## src/rtl/calc_pkg.sv

```systemverilog
// Shared encodings for the matrix-calculator operation sequencer:
// op_type codes, err_code values and the sequencer state type.
package calc_pkg;

  localparam logic [2:0] OP_TRANSPOSE = 3'b000;
  localparam logic [2:0] OP_ADD       = 3'b001;
  localparam logic [2:0] OP_SCALAR    = 3'b010;
  localparam logic [2:0] OP_MULTIPLY  = 3'b011;
  localparam logic [2:0] OP_CONV      = 3'b100;

  localparam logic [1:0] ERR_NONE    = 2'b00;
  localparam logic [1:0] ERR_INVALID = 2'b01;
  localparam logic [1:0] ERR_SEL_TO  = 2'b10;
  localparam logic [1:0] ERR_EXEC_TO = 2'b11;

  typedef enum logic [2:0] {
    StIdle,
    StSelReq,
    StSelWait,
    StSelClr,
    StExecReq,
    StExecWait,
    StDone,
    StFail
  } state_t;

endpackage

```

## src/rtl/calc_timeout_timer.sv

```systemverilog
// Saturating wait timer: cleared the cycle before a wait state, counts while enabled,
// flags expiry once it reaches TIMEOUT_CYCLES-1.
module calc_timeout_timer #(
  parameter int unsigned TIMEOUT_CYCLES = 50000,
  parameter int unsigned TO_W           = 16
) (
  input  logic clk,
  input  logic rst_n,
  input  logic i_clear,
  input  logic i_enable,
  output logic o_expired
);

  localparam logic [TO_W-1:0] LastCount = TO_W'(TIMEOUT_CYCLES - 1);

  logic [TO_W-1:0] r_count;

  always_ff @(posedge clk or negedge rst_n) begin
    if (!rst_n) begin
      r_count <= '0;
    end else if (i_clear) begin
      r_count <= '0;
    end else if (i_enable && (r_count != LastCount)) begin
      r_count <= r_count + 1'b1;
    end
  end

  assign o_expired = (r_count == LastCount);

endmodule

```

## src/rtl/calc_op_sequencer.sv

```systemverilog
// Operation controller: selector handshake, ALU launch, completion/error reporting.
// Optional feature: define CALC_SEQ_RETRY_EN to retry random-mode selection failures.
module calc_op_sequencer #(
  parameter int unsigned TIMEOUT_CYCLES = 50000,
  parameter int unsigned TO_W           = 16
`ifdef CALC_SEQ_RETRY_EN
  , parameter int unsigned MAX_RETRY    = 3
`endif
) (
  input  logic       clk,
  input  logic       rst_n,
  input  logic       op_start,
  input  logic       manual_mode,
  input  logic [2:0] op_type,
  output logic       sel_start,
  output logic       sel_mode,
  output logic [2:0] sel_op,
  input  logic       sel_done,
  input  logic       sel_error,
  input  logic [3:0] sel_a,
  input  logic [3:0] sel_b,
  output logic       alu_start,
  output logic [2:0] alu_op,
  output logic [3:0] alu_id_a,
  output logic [3:0] alu_id_b,
  input  logic       alu_done,
  output logic       busy,
  output logic       op_done,
  output logic       op_error,
  output logic [1:0] err_code
);
  import calc_pkg::*;

  state_t     r_state;
  logic       r_sel_start, r_sel_mode, r_alu_start, r_busy, r_op_done, r_op_error;
  logic [2:0] r_sel_op, r_alu_op;
  logic [3:0] r_alu_id_a, r_alu_id_b;
  logic [1:0] r_err_code;
  logic       r_clr_gap;
  logic       w_expired, w_timer_clear, w_timer_en, w_retry_now;

  assign w_timer_clear = (r_state == StSelReq) || (r_state == StExecReq);
  assign w_timer_en    = (r_state == StSelWait) || (r_state == StExecWait);

  calc_timeout_timer #(
    .TIMEOUT_CYCLES(TIMEOUT_CYCLES),
    .TO_W          (TO_W)
  ) u_timer (
    .clk      (clk),
    .rst_n    (rst_n),
    .i_clear  (w_timer_clear),
    .i_enable (w_timer_en),
    .o_expired(w_expired)
  );

`ifdef CALC_SEQ_RETRY_EN
  localparam int unsigned RW = $clog2(MAX_RETRY + 1);
  logic [RW-1:0] r_retry_cnt;

  // Only selector-reported errors in random mode are retried, never timeouts.
  assign w_retry_now = (r_state == StSelWait) && sel_error && !r_sel_mode &&
                       (r_retry_cnt < RW'(MAX_RETRY));

  always_ff @(posedge clk or negedge rst_n) begin
    if (!rst_n) begin
      r_retry_cnt <= '0;
    end else if ((r_state == StIdle) && op_start) begin
      r_retry_cnt <= '0;
    end else if (w_retry_now) begin
      r_retry_cnt <= r_retry_cnt + 1'b1;
    end
  end
`else
  assign w_retry_now = 1'b0;
`endif

  always_ff @(posedge clk or negedge rst_n) begin
    if (!rst_n) begin
      r_state     <= StIdle;
      r_sel_start <= 1'b0;
      r_sel_mode  <= 1'b0;
      r_sel_op    <= 3'b000;
      r_alu_start <= 1'b0;
      r_alu_op    <= 3'b000;
      r_alu_id_a  <= 4'h0;
      r_alu_id_b  <= 4'h0;
      r_busy      <= 1'b0;
      r_op_done   <= 1'b0;
      r_op_error  <= 1'b0;
      r_err_code  <= ERR_NONE;
      r_clr_gap   <= 1'b0;
    end else begin
      r_sel_start <= 1'b0;
      r_alu_start <= 1'b0;
      r_op_done   <= 1'b0;
      unique case (r_state)
        StIdle: begin
          if (op_start) begin
            r_state     <= StSelReq;
            r_sel_start <= 1'b1;
            r_sel_mode  <= manual_mode;
            r_sel_op    <= op_type;
            r_alu_op    <= op_type;
            r_op_error  <= 1'b0;
            r_err_code  <= ERR_NONE;
            r_busy      <= 1'b1;
          end
        end
        StSelReq: r_state <= StSelWait;
        StSelWait: begin
          if (sel_error) begin
            r_state     <= StSelClr;
            r_sel_start <= 1'b1;
            r_clr_gap   <= 1'b0;
            if (!w_retry_now) r_err_code <= ERR_INVALID;
          end else if (sel_done) begin
            r_state     <= StExecReq;
            r_alu_start <= 1'b1;
            r_alu_id_a  <= sel_a;
            r_alu_id_b  <= sel_b;
          end else if (w_expired) begin
            r_state     <= StSelClr;
            r_sel_start <= 1'b1;
            r_clr_gap   <= 1'b0;
            r_err_code  <= ERR_SEL_TO;
          end
        end
        StSelClr: begin
          // Clear pulse, then a gap cycle; a still-clean err_code marks a pending retry.
          if (!r_clr_gap) begin
            r_clr_gap <= 1'b1;
          end else if (r_err_code == ERR_NONE) begin
            r_state     <= StSelReq;
            r_sel_start <= 1'b1;
          end else begin
            r_state    <= StFail;
            r_op_error <= 1'b1;
          end
        end
        StExecReq: r_state <= StExecWait;
        StExecWait: begin
          if (alu_done) begin
            r_state   <= StDone;
            r_op_done <= 1'b1;
          end else if (w_expired) begin
            r_state    <= StFail;
            r_op_error <= 1'b1;
            r_err_code <= ERR_EXEC_TO;
          end
        end
        StDone, StFail: begin
          r_state <= StIdle;
          r_busy  <= 1'b0;
        end
        default: begin
          r_state <= StIdle;
          r_busy  <= 1'b0;
        end
      endcase
    end
  end

  assign sel_start = r_sel_start;
  assign sel_mode  = r_sel_mode;
  assign sel_op    = r_sel_op;
  assign alu_start = r_alu_start;
  assign alu_op    = r_alu_op;
  assign alu_id_a  = r_alu_id_a;
  assign alu_id_b  = r_alu_id_b;
  assign busy      = r_busy;
  assign op_done   = r_op_done;
  assign op_error  = r_op_error;
  assign err_code  = r_err_code;

endmodule

```

## config.mk

```make
export PLATFORM = asap7
export DESIGN_NAME = calc_op_sequencer
export DESIGN_NICKNAME = d
export VERILOG_FILES = /design/src/rtl/calc_pkg.sv /design/src/rtl/calc_timeout_timer.sv /design/src/rtl/calc_op_sequencer.sv
export SDC_FILE = /design/constraint.sdc
export NUM_CORES = 1
export LEC_CHECK = 0
export BUFFER_PORTS_ARGS = -buffer_cell BUFx4_ASAP7_75t_R
export CAP_MARGIN = 0
export CORE_ASPECT_RATIO = 1.5
export CORE_MARGIN = 1
export CORE_UTILIZATION = 30
export CORNER = BC
export CTS_CLUSTER_SIZE = 25
export DETAILED_ROUTE_END_ITERATION = 12
export PLACE_DENSITY = 0.6
export SLEW_MARGIN = 10
export SYNTH_ARGS = -nofsm -noshare
export SYNTH_HDL_FRONTEND = slang
export SYNTH_HIERARCHICAL = 1
export SYNTH_MINIMUM_KEEP_SIZE = 0
export SYNTH_SLANG_ARGS = --single-unit
```

## constraint.sdc

```tcl
# times in ps, capacitances in fF
create_clock -name clk -period 250 [get_ports clk]
set_input_delay 12.5 -clock clk [delete_from_list [all_inputs] [get_ports clk]]
set_output_delay 12.5 -clock clk [all_outputs]
set_load 1 [all_outputs]
```

==> flow_metrics.py, run 1 <==
metrics = {
    "die": {
        "core_area_um2": 104.0,
        "die_y_um": 14.63,
        "ios": 40,
        "die_area_um2": 152.4,
        "die_w_um": 10.42,
        "start_util_pct": 30.69,
        "rows": 46,
    },
    "yosys": {
        "synth.distinct_cells": 39,
        "synth_compound_area_share_pct": 16.18,
        "synth_warnings": 33,
        "synth_area_um2": 31.90,
        "synth_xor_xnor_area_share_pct": 2.057,
        "synth_comb_area_leader": "simple AND/OR/NAND/NOR gates",
        "syn_inst": 229,
        "yosys.area_share.simple_pct": 26.69,
        "yosysSeqAreaShare_pct": 46.34,
        "ys_ff_latch": 39,
        "synthAdderAreaFrac_pct": 0,
        "syn_avg_cell_area_um2": 0.1393,
    },
    "sta": {
        "tns_ps": 0,
        "setup_slack_ps": 19.78,
        "setup_viol": 0,
        "relSlewSlack_pct": 60.08,
        "min_period_ps": 230.2,
        "fin_worst_skew_ps": 2.857,
        "rsz0062_at_grt": "false",
        "fmax_mhz": 4344,
        "period_share_pct": 92.09,
        "hold_viol": 0,
        "slew_violations": 0,
        "tightest_slew_ps": 127.7,
    },
    "global_route": {
        "grt.overflow.total": 0,
        "grt_pass1_vias": 2254,
        "track_usage_pct": 5.091,
        "grt_pass1_wl_um": 1006,
        "grt_max_degree": 40,
    },
    "placed_design": {
        "numPortBuffers": 39,
        "dpl.hpwl_um": 463,
        "gp_congestion": 0.5446,
        "dp.cells": 395,
        "pre_cts_ws_ps": 22.48,
    },
    "status": {
        "outcome": "complete, no violations",
    },
    "routing": {
        "drc_errors": 0,
        "vias_per_cell": 5.544,
        "drt_iter0_markers": 64,
        "wirelength_m2_um": 229,
        "wl_m4_um": 38,
        "firstDrtPassIters": 3,
        "ant_nets": 0,
        "num_vias": 2356,
        "drt_wl_total_um": 607,
        "wire_per_inst_um": 1.428,
        "route.m3.wl_um": 321,
    },
    "cells_and_area": {
        "syn_to_final_growth_pct": 33.18,
        "final_cells": 425,
        "drive_gt1_share_pct": 39.34,
        "final_cell_mix": "BUFx4 (44), INVx1 (40), DFFASRHQNx1 (39), TIEHIx1 (39), BUFx2 (22)",
        "final_common_cell": "BUFx4",
        "n_antenna_cell": 0,
        "fin_nets": 350,
    },
    "clock_tree": {
        "h-tree-depth": 2,
        "clk_pin_slew_ps": 19,
        "numCtsBuffers": 5,
        "cts_tree": "done",
        "cts_sinks": 39,
        "root_buffer": "BUFx4",
        "worstSkewPairLatency_ps": 43,
        "clock_path_buffers": 2,
        "cts_resized": 0,
    },
    "power": {
        "power_density_mw_per_mm2": 26660,
        "leakage_nw": 20.88,
        "ir_drop_v": 0.005490,
    },
    "run": {
        "cap_violations": 0,
    },
    "critical_path": {
        "required_ps": 280,
        "critPathKind": "reg2reg",
        "ff2ff_setup_slack_ps": 20,
        "crit_path_end_kind": "flop",
        "crit_arrival_ps": 260,
        "worstSetupStartpointType": "flop",
        "cp_max_fo": 8,
    },
    "worst_hold_path": {
        "worstHoldPathType": "in2reg",
    },
}
## Yosys cell counts (all sizes together)
cell	instances	share of area (%)
AOI211	1	0.55
AOI21	5	1.8
OAI21	5	1.8
XOR2	2	1.0
NOR3	1	0.50
OAI22	1	0.46
OR4	10	3.4
TIEHI	2	0.27
NOR2	2	0.55
NAND3	1	0.50
OR5	3	1.1
AO21	18	4.9
AND4	4	1.4
AOI22	3	1.4
XNOR2	2	1.1
OA211	3	1.1
OA21	7	2.2
OR2	8	2.4
AO221	1	0.46
AND2	18	4.9
BUF	8	2.6
AND3	17	4.7
OR3	14	4.3
DFFASRHQN	39	46
OA31	1	0.69
INV	42	5.9
AO31	1	0.73
NAND2	10	2.9
## final cells by class
type / count / area [um^2]
sequential: 39 / 14.78
fill: 537 / 61.47
clock inverter: 2 / 0.1750
timing repair buffer: 67 / 6.167
tie: 39 / 1.706
tap: 92 / 2.683
clock buffer: 6 / 0.7436
multi-input combinational: 138 / 14.33
inverter: 42 / 1.895
## final timing paths
check	start	to	depth (start not counted)
worst max register to register	r_state[2]$_DFFE_PN0P_	u_timer/r_count[13]$_DFFE_PN0P_	8
worst max-delay path	r_state[2]$_DFFE_PN0P_	u_timer/r_count[13]$_DFFE_PN0P_	8
min in group asynchronous	rst_n	alu_op[0]$_DFFE_PN0P_	3
worst min register to register	op_error$_DFFE_PN0P_	op_error$_DFFE_PN0P_	1
worst min-delay path	alu_done	op_done$_DFF_PN0_	3
max in group asynchronous	rst_n	u_timer/r_count[13]$_DFFE_PN0P_	3
## cell families after synthesis
logic type | after synthesis
other cells | 2
simple gates | 88
compound gates | 46
flops | 39
xor+xnor | 4
buf+inv | 50
## report_power, final
part	leakage [nW]	internal, W	switching, W
logic	15.9	0.000335	0.000292
registers	4.23	0.000295	0.0000457
clock network	0.739	0.0000803	0.0000849
total	20.9	0.000710	0.000423
## routing by layer
| metal | GRT usage [%] | vias up | part of all wire (%) |
|---|---|---|---|
| M4 | 1.682 | 21 | 6.3 |
| M5 | 1.775 | 0 | 3.0 |
| M1 | - | 928 | - |
| M2 | 10.22 | 1318 | 38 |
| M7 | 0 | - | 0 |
| M3 | 11.01 | 89 | 53 |
| M6 | 0 | 0 | 0 |
## registers in the layout, summed over array words and instances, names as in the netlist, 2 cells and up
register         flops
u_timer/r_count     16
alu_id_a             4
alu_id_b             4
alu_op               3
r_state              3
err_code             2
## metrics by stage
stage	total power [W]	hold WS (ps)	utilization, %	instance area [um^2]
final	0.001133	1.875	40.87	42.49
after global routing	0.001176	0.04611	40.87	42.49
after CTS	0.001139	0.9996	40.87	42.49
after detailed placement	0.0009678	27.36	38.44	39.96
after global placement	0.0009660	27.44	38.44	39.96
after floorplan	0.0008077	-4.404	-	33.53
## worst max-delay path, cell delays in order (launching register included)
cell	delay, ps
DFFASRHQNx1	53
INVx1	13
AND3x1	26
OR2x2	21
INVx2	13
OR4x2	38
OR3x1	27
XNOR2x1	10
AND2x2	16
## what timing repair did
action / CTS / global route
hold buffers: 22 / 0
setup buffers: 0 / 0
hold endpoints to repair: 52 / 0
Note: power is estimated with default switching activity, not from simulation.
==> inputs of run 2 (changes only) <==
ABC_AREA = 1   (was not set)
PLACE_DENSITY = 0.59   (was 0.6)
==> run 2 against run 1 <==
Compared with the run above: clock power down 22%; core utilization down 2.6 points; synthesized cell count up 33%; power up 12%; critical path depth up 2; fmax down 2.2%; global-route usage up 0.19 points; clock skew down 0.18 ps; worst hold slack worse by 0.91 ps; via count up 15%; sequential share of layout area down 5.7 points; die area up 22%.
==> flow_metrics.py, run 2 <==
metrics = {
    "critical_path": {
        "crit_arrival_ps": 263,
        "r2r_start": "u_timer/r_count[3]$_DFFE_PN0P_",
        "required_ps": 278,
        "reg2reg_depth": 10,
        "startpoint": "u_timer/r_count[3]$_DFFE_PN0P_",
        "crit_path_end_kind": "flop",
        "critPathKind": "reg2reg",
        "cp_max_fo": 5,
        "setup.worst_path.end": "r_state[1]$_DFFE_PN0P_",
        "ff2ff_setup_slack_ps": 15,
        "reg2reg_to": "r_state[1]$_DFFE_PN0P_",
        "worstSetupStartpointType": "flop",
    },
    "die": {
        "ios": 40,
        "rows": 52,
        "start_util_pct": 30.52,
        "die_area_um2": 186.4,
        "core_area_um2": 132.7,
        "die_y_um": 16.23,
        "die_w_um": 11.49,
    },
    "clock_tree": {
        "worstSkewPairLatency_ps": 42,
        "root_buffer": "BUFx4",
        "clk_pin_slew_ps": 17,
        "h-tree-depth": 2,
        "numCtsBuffers": 5,
        "clock_path_buffers": 2,
        "cts_tree": "done",
        "cts_resized": 0,
        "cts_sinks": 39,
    },
    "yosys": {
        "synth.top_cell.area_share_pct": 36.51,
        "synth_warnings": 33,
        "synth.distinct_cells": 33,
        "yosysTopAreaCell": "DFFASRHQNx1",
        "netlist_top_cells_count": "INVx1 (50), NOR2x1 (49), NAND2x1 (44), DFFASRHQNx1 (39), AO21x1 (19)",
        "synthArstFlopShare_pct": 100.0,
        "syn_inst": 305,
        "synth_area_um2": 40.49,
        "ys_ff_latch": 39,
        "yosysMostFrequentCell": "INVx1",
        "synth_ff_type": "DFFASRHQNx1",
        "syn_avg_cell_area_um2": 0.1328,
        "yosys-top-cells-area": "DFFASRHQNx1 (37%), NOR2x1 (11%), NAND2x1 (9.5%)",
        "yosysSeqAreaShare_pct": 36.51,
    },
    "power": {
        "ir_drop_v": 0.007238,
        "p_switching_w": 0.0006053,
        "p_sw_share_pct": 47.61,
        "power_density_mw_per_mm2": 25040,
        "leakage_nw": 24.57,
        "seq_power_share_pct": 27.2,
        "p_int_w": 0.0006660,
        "pwr-share-clk_pct": 10.0,
        "p_comb_share_pct": 62.8,
    },
    "routing": {
        "vias_per_cell": 5.282,
        "wire_per_inst_um": 1.507,
        "drt_iter0_markers": 52,
        "drc_errors": 0,
        "drt_wl_total_um": 770,
        "num_vias": 2699,
        "firstDrtPassIters": 3,
        "ant_nets": 0,
    },
    "sta": {
        "rsz0062_at_grt": "false",
        "tns_ps": 0,
        "period_share_pct": 94.14,
        "min_period_ps": 235.3,
        "relSlewSlack_pct": 58.76,
        "tightest_slew_ps": 132.0,
        "fmax_mhz": 4249,
        "hold_viol": 0,
        "fin_worst_skew_ps": 2.674,
        "setup_viol": 0,
        "setup_slack_ps": 14.66,
        "slew_violations": 0,
    },
    "placed_design": {
        "numPortBuffers": 39,
        "dp.cells": 483,
        "pre_cts_ws_ps": 19.30,
        "dpl.hpwl_um": 609.6,
        "gp_congestion": 0.5163,
    },
    "worst_hold_path": {
        "hp-start": "alu_done",
        "worstHoldPathType": "in2reg",
        "hold_depth": 3,
    },
    "cells_and_area": {
        "final_cell_mix": "INVx1 (50), NOR2x1 (49), NAND2x1 (44), BUFx4 (44)",
        "regMostFlops": "u_timer/r_count",
        "n_antenna_cell": 0,
        "utilization_pct": 38.26,
        "drive_gt1_share_pct": 28.01,
        "final_common_cell": "INVx1",
        "largest_register_ffs": 16,
        "syn_to_final_growth_pct": 25.39,
        "fin_nets": 426,
        "final_cells": 511,
    },
    "global_route": {
        "grt_pass1_vias": 2816,
        "grt_pass1_wl_um": 1276,
        "grt_max_degree": 40,
        "grt.overflow.total": 0,
        "track_usage_pct": 5.283,
    },
    "status": {
        "outcome": "complete, no violations",
    },
    "run": {
        "cap_violations": 0,
    },
}
## run 2: cell types whose count changed in the layout (fill, tap and decap cells not counted), sizes merged, moves of 4 or more
cell / delta
AND2: -16
AND3: -11
AOI21: +8
BUF: +5
INV: +12
NAND2: +39
NAND3: +14
NOR2: +53
NOR3: +4
OAI21: +12
OR2: -8
OR3: -14
OR4: -10
## run 2: what timing repair did
item	4_1_cts	5_1_grt
setup buffers	0	0
endpoints found under the hold margin	52	0
hold buffers	22	0
endpoints found under the setup margin	0	0
## run 2: layer usage
metal	global-route usage (%)	vias up	wire length, um
M1	-	1096	-
M2	8.855	1491	246
M3	13.35	74	464
M4	1.126	38	25
M5	1.824	0	33
M6	0	0	0
M7	0	-	0
## run 2: how the worst min path moves through the flow
stage | end | slack, ps
final | op_done$_DFF_PN0_ | 1
after global routing | op_done$_DFF_PN0_ | 0.02
after global placement | alu_op[1]$_DFFE_PN0P_ | 28
after CTS | op_done$_DFF_PN0_ | 0.2
after floorplan | alu_id_a[0]$_DFFE_PN0P_ | -4
after detailed placement | alu_op[0]$_DFFE_PN0P_ | 28
## run 2: cells by family (layout without fill, tap and decap cells)
kind of cell | count (synthesis) | in the layout | synth area share [%]
buffers and inverters | 69 | 134 | 10.37
other | 2 | 39 | 0.2161
DFF | 39 | 39 | 36.51
AOI/OAI and AO/OA | 59 | 59 | 15.59
and+or+nand+nor | 134 | 134 | 36.51
xor gates and xnor gates | 2 | 2 | 0.7922
## run 2: worst max-delay path, cell delays in order (launching register included)
cell         delay, ps
DFFASRHQNx1         54
NOR2x1              20
NAND2x2             14
INVx2                9
AND5x1              33
INVx1               14
NAND2x1             17
NOR3x1              24
NOR2x2              15
NAND3x1             10
NAND2x1              8
## run 2: area by class of cell
type / instances / area [um^2]
clock buffer: 6 / 0.5832
inverter: 56 / 2.639
sequential: 39 / 14.78
tie: 39 / 1.706
tap: 104 / 3.033
timing repair buffer: 72 / 6.605
multi-input combinational: 195 / 21.42
fill: 694 / 81.91
## run 2: power by group through the flow
stage          registers (W)  logic, W  clock network (W)
2_1_floorplan       0.000336  0.000667                  0
3_3_place_gp        0.000350  0.000792                  0
3_5_place_dp        0.000351  0.000795                  0
4_1_cts             0.000346  0.000805           0.000131
5_1_grt             0.000350  0.000837           0.000137
6_report            0.000345  0.000798           0.000128
## run 2: metrics by stage
stage	power [W]	hold slack (ps)	cell area, um^2
after global placement	0.001142	27.58	48.58
after global routing	0.001324	0.01581	50.77
after CTS	0.001283	0.2111	50.77
after detailed placement	0.001147	27.61	48.58
after floorplan	0.001003	-4.404	42.11
final	0.001271	0.9619	50.77
==> inputs of run 3 (changes only) <==
SETUP_SLACK_MARGIN = 30.0   (was not set)
==> run 3 against run 2 <==
Compared with the run above: power rose by 7.4%; critical endpoint is now u_timer/r_count[11]$_DFFE_PN0P_; core utilization up 1.7 points; clock power increased by 26%; sequential share of layout area shrank 1.2 points; non-clock buffer count is 19 higher.
==> flow_metrics.py, run 3 (synthesis results as in run 2) <==
metrics = {
    "routing": {
        "vias_per_cell": 5.182,
        "drt_iter0_markers": 47,
        "num_vias": 2757,
        "firstDrtPassIters": 3,
        "drc_errors": 0,
        "drt_wl_total_um": 783,
        "ant_nets": 0,
        "wire_per_inst_um": 1.472,
    },
    "sta": {
        "min_period_ps": 215.2,
        "hold_viol": 0,
        "tns_ps": 0,
        "slew_violations": 0,
        "fin_worst_skew_ps": 2.906,
        "fmax_mhz": 4646,
        "rsz0062_at_grt": "true",
        "setup_viol": 0,
        "relSlewSlack_pct": 60.19,
        "period_share_pct": 86.09,
        "tightest_slew_ps": 127.4,
    },
    "placed_design": {
        "dpl.hpwl_um": 608.8,
        "gp_congestion": 0.5287,
        "numPortBuffers": 39,
        "placed_cell_area_um2": 48.76,
    },
    "cells_and_area": {
        "final_cell_mix": "INVx1 (49), NOR2x1 (48), BUFx4 (44)",
        "n_antenna_cell": 0,
        "design_area_um2": 53.00,
        "regMostFlops": "u_timer/r_count",
        "fin_nets": 445,
        "final_common_cell": "INVx1",
        "syn_to_final_growth_pct": 30.90,
        "largest_register_ffs": 16,
        "drive_gt1_share_pct": 32.24,
    },
    "global_route": {
        "grt_max_degree": 40,
        "grt.overflow.total": 0,
        "grt_pass1_vias": 2919,
        "track_usage_pct": 5.434,
        "grt_pass1_wl_um": 1315,
    },
    "clock_tree": {
        "cts_tree": "done",
        "clock_path_buffers": 2,
        "worstSkewPairLatency_ps": 42,
        "h-tree-depth": 2,
        "clk_pin_slew_ps": 17,
        "numCtsBuffers": 5,
        "root_buffer": "BUFx4",
        "cts_sinks": 39,
    },
    "critical_path": {
        "crit_path_end_kind": "flop",
        "critPathKind": "reg2reg",
        "worstSetupStartpointType": "flop",
        "cp_max_fo": 19,
        "crit_arrival_ps": 243,
        "required_ps": 278,
    },
    "die": {
        "ios": 40,
        "core_area_um2": 132.7,
        "rows": 52,
        "die_area_um2": 186.4,
        "die_w_um": 11.49,
        "start_util_pct": 30.52,
        "die_y_um": 16.23,
    },
    "power": {
        "ir_drop_v": 0.006902,
        "leakage_nw": 27.37,
        "power_density_mw_per_mm2": 25770,
    },
    "worst_hold_path": {
        "worstHoldPathType": "in2reg",
    },
    "status": {
        "outcome": "complete, no violations",
    },
    "run": {
        "cap_violations": 0,
    },
}
-- run 3: per-stage QoR --
step | total power [W] | hold slack [ps] | setup WS, ps | cells | utilization, %
finish | 0.001366 | 1.677 | 34.77 | 532 | 39.95
global route | 0.001422 | 0.3079 | 25.86 | 532 | 39.95
CTS | 0.001353 | 0.5903 | 31.45 | 529 | 39.56
detailed placement | 0.001156 | 27.22 | 19.79 | 485 | 36.75
global placement | 0.001153 | 27.04 | 19.20 | 485 | 36.75
floorplan | 0.001005 | -4.404 | 30.79 | 342 | -
-- run 3: path summary, 6_finish.rpt --
check                                             from                         endpoint  slack [ps]  cells after the start
worst max-delay path            r_state[1]$_DFFE_PN0P_  u_timer/r_count[11]$_DFFE_PN0P_          35                      8
worst min-delay path                          sel_b[2]          alu_id_b[2]$_DFFE_PN0P_           2                      3
worst max register to register  r_state[1]$_DFFE_PN0P_  u_timer/r_count[11]$_DFFE_PN0P_          35                      8
worst min register to register    op_error$_DFFE_PN0P_             op_error$_DFFE_PN0P_          39                      1
max in group asynchronous                        rst_n          alu_id_a[3]$_DFFE_PN0P_         204                      3
min in group asynchronous                        rst_n            alu_op[0]$_DFFE_PN0P_          19                      3
-- run 3: per-layer routing --
layer	vias up	global-route usage (%)	wire, um
M1	1135	-	-
M2	1513	9.549	255
M3	75	13.21	465
M4	34	1.232	24
M5	0	2.022	38
M6	0	0	0
M7	-	0	0
-- run 3: final cells by class --
class	instances	area [um^2]
Clock buffer	8	0.8894
Timing Repair Buffer	91	8.398
Multi-Input combinational cell	195	21.53
Sequential cell	39	14.78
Inverter	56	2.654
Fill cell	684	79.68
Tap cell	104	3.033
Tie cell	39	1.706
-- run 3: power breakdown --
part / switching, W / total (W) / internal [W]
Sequential: 0.0000519 / 0.000341 / 0.000289
Clock: 0.0000765 / 0.000161 / 0.0000850
Combinational: 0.000495 / 0.000863 / 0.000368
Total: 0.000624 / 0.00137 / 0.000742
-- run 3: what timing repair did --
item                                    4_1_cts  5_1_grt
gates cloned                                  0        0
hold endpoints to repair                     52        0
endpoints found under the setup margin       21       19
resized for setup                             1        6
setup buffers                                13        3
hold buffers                                 23        0
pin swaps                                     3        1
-- run 3: worst max-delay path, cell delays in order (launching register included) --
cell and delay [ps]:
DFFASRHQNx1 56, BUFx3 25, NAND2x1 15, NOR2x1 13
AO21x1 24, INVx1 13, BUFx10 25, OAI21x1 13
AOI21x1 10
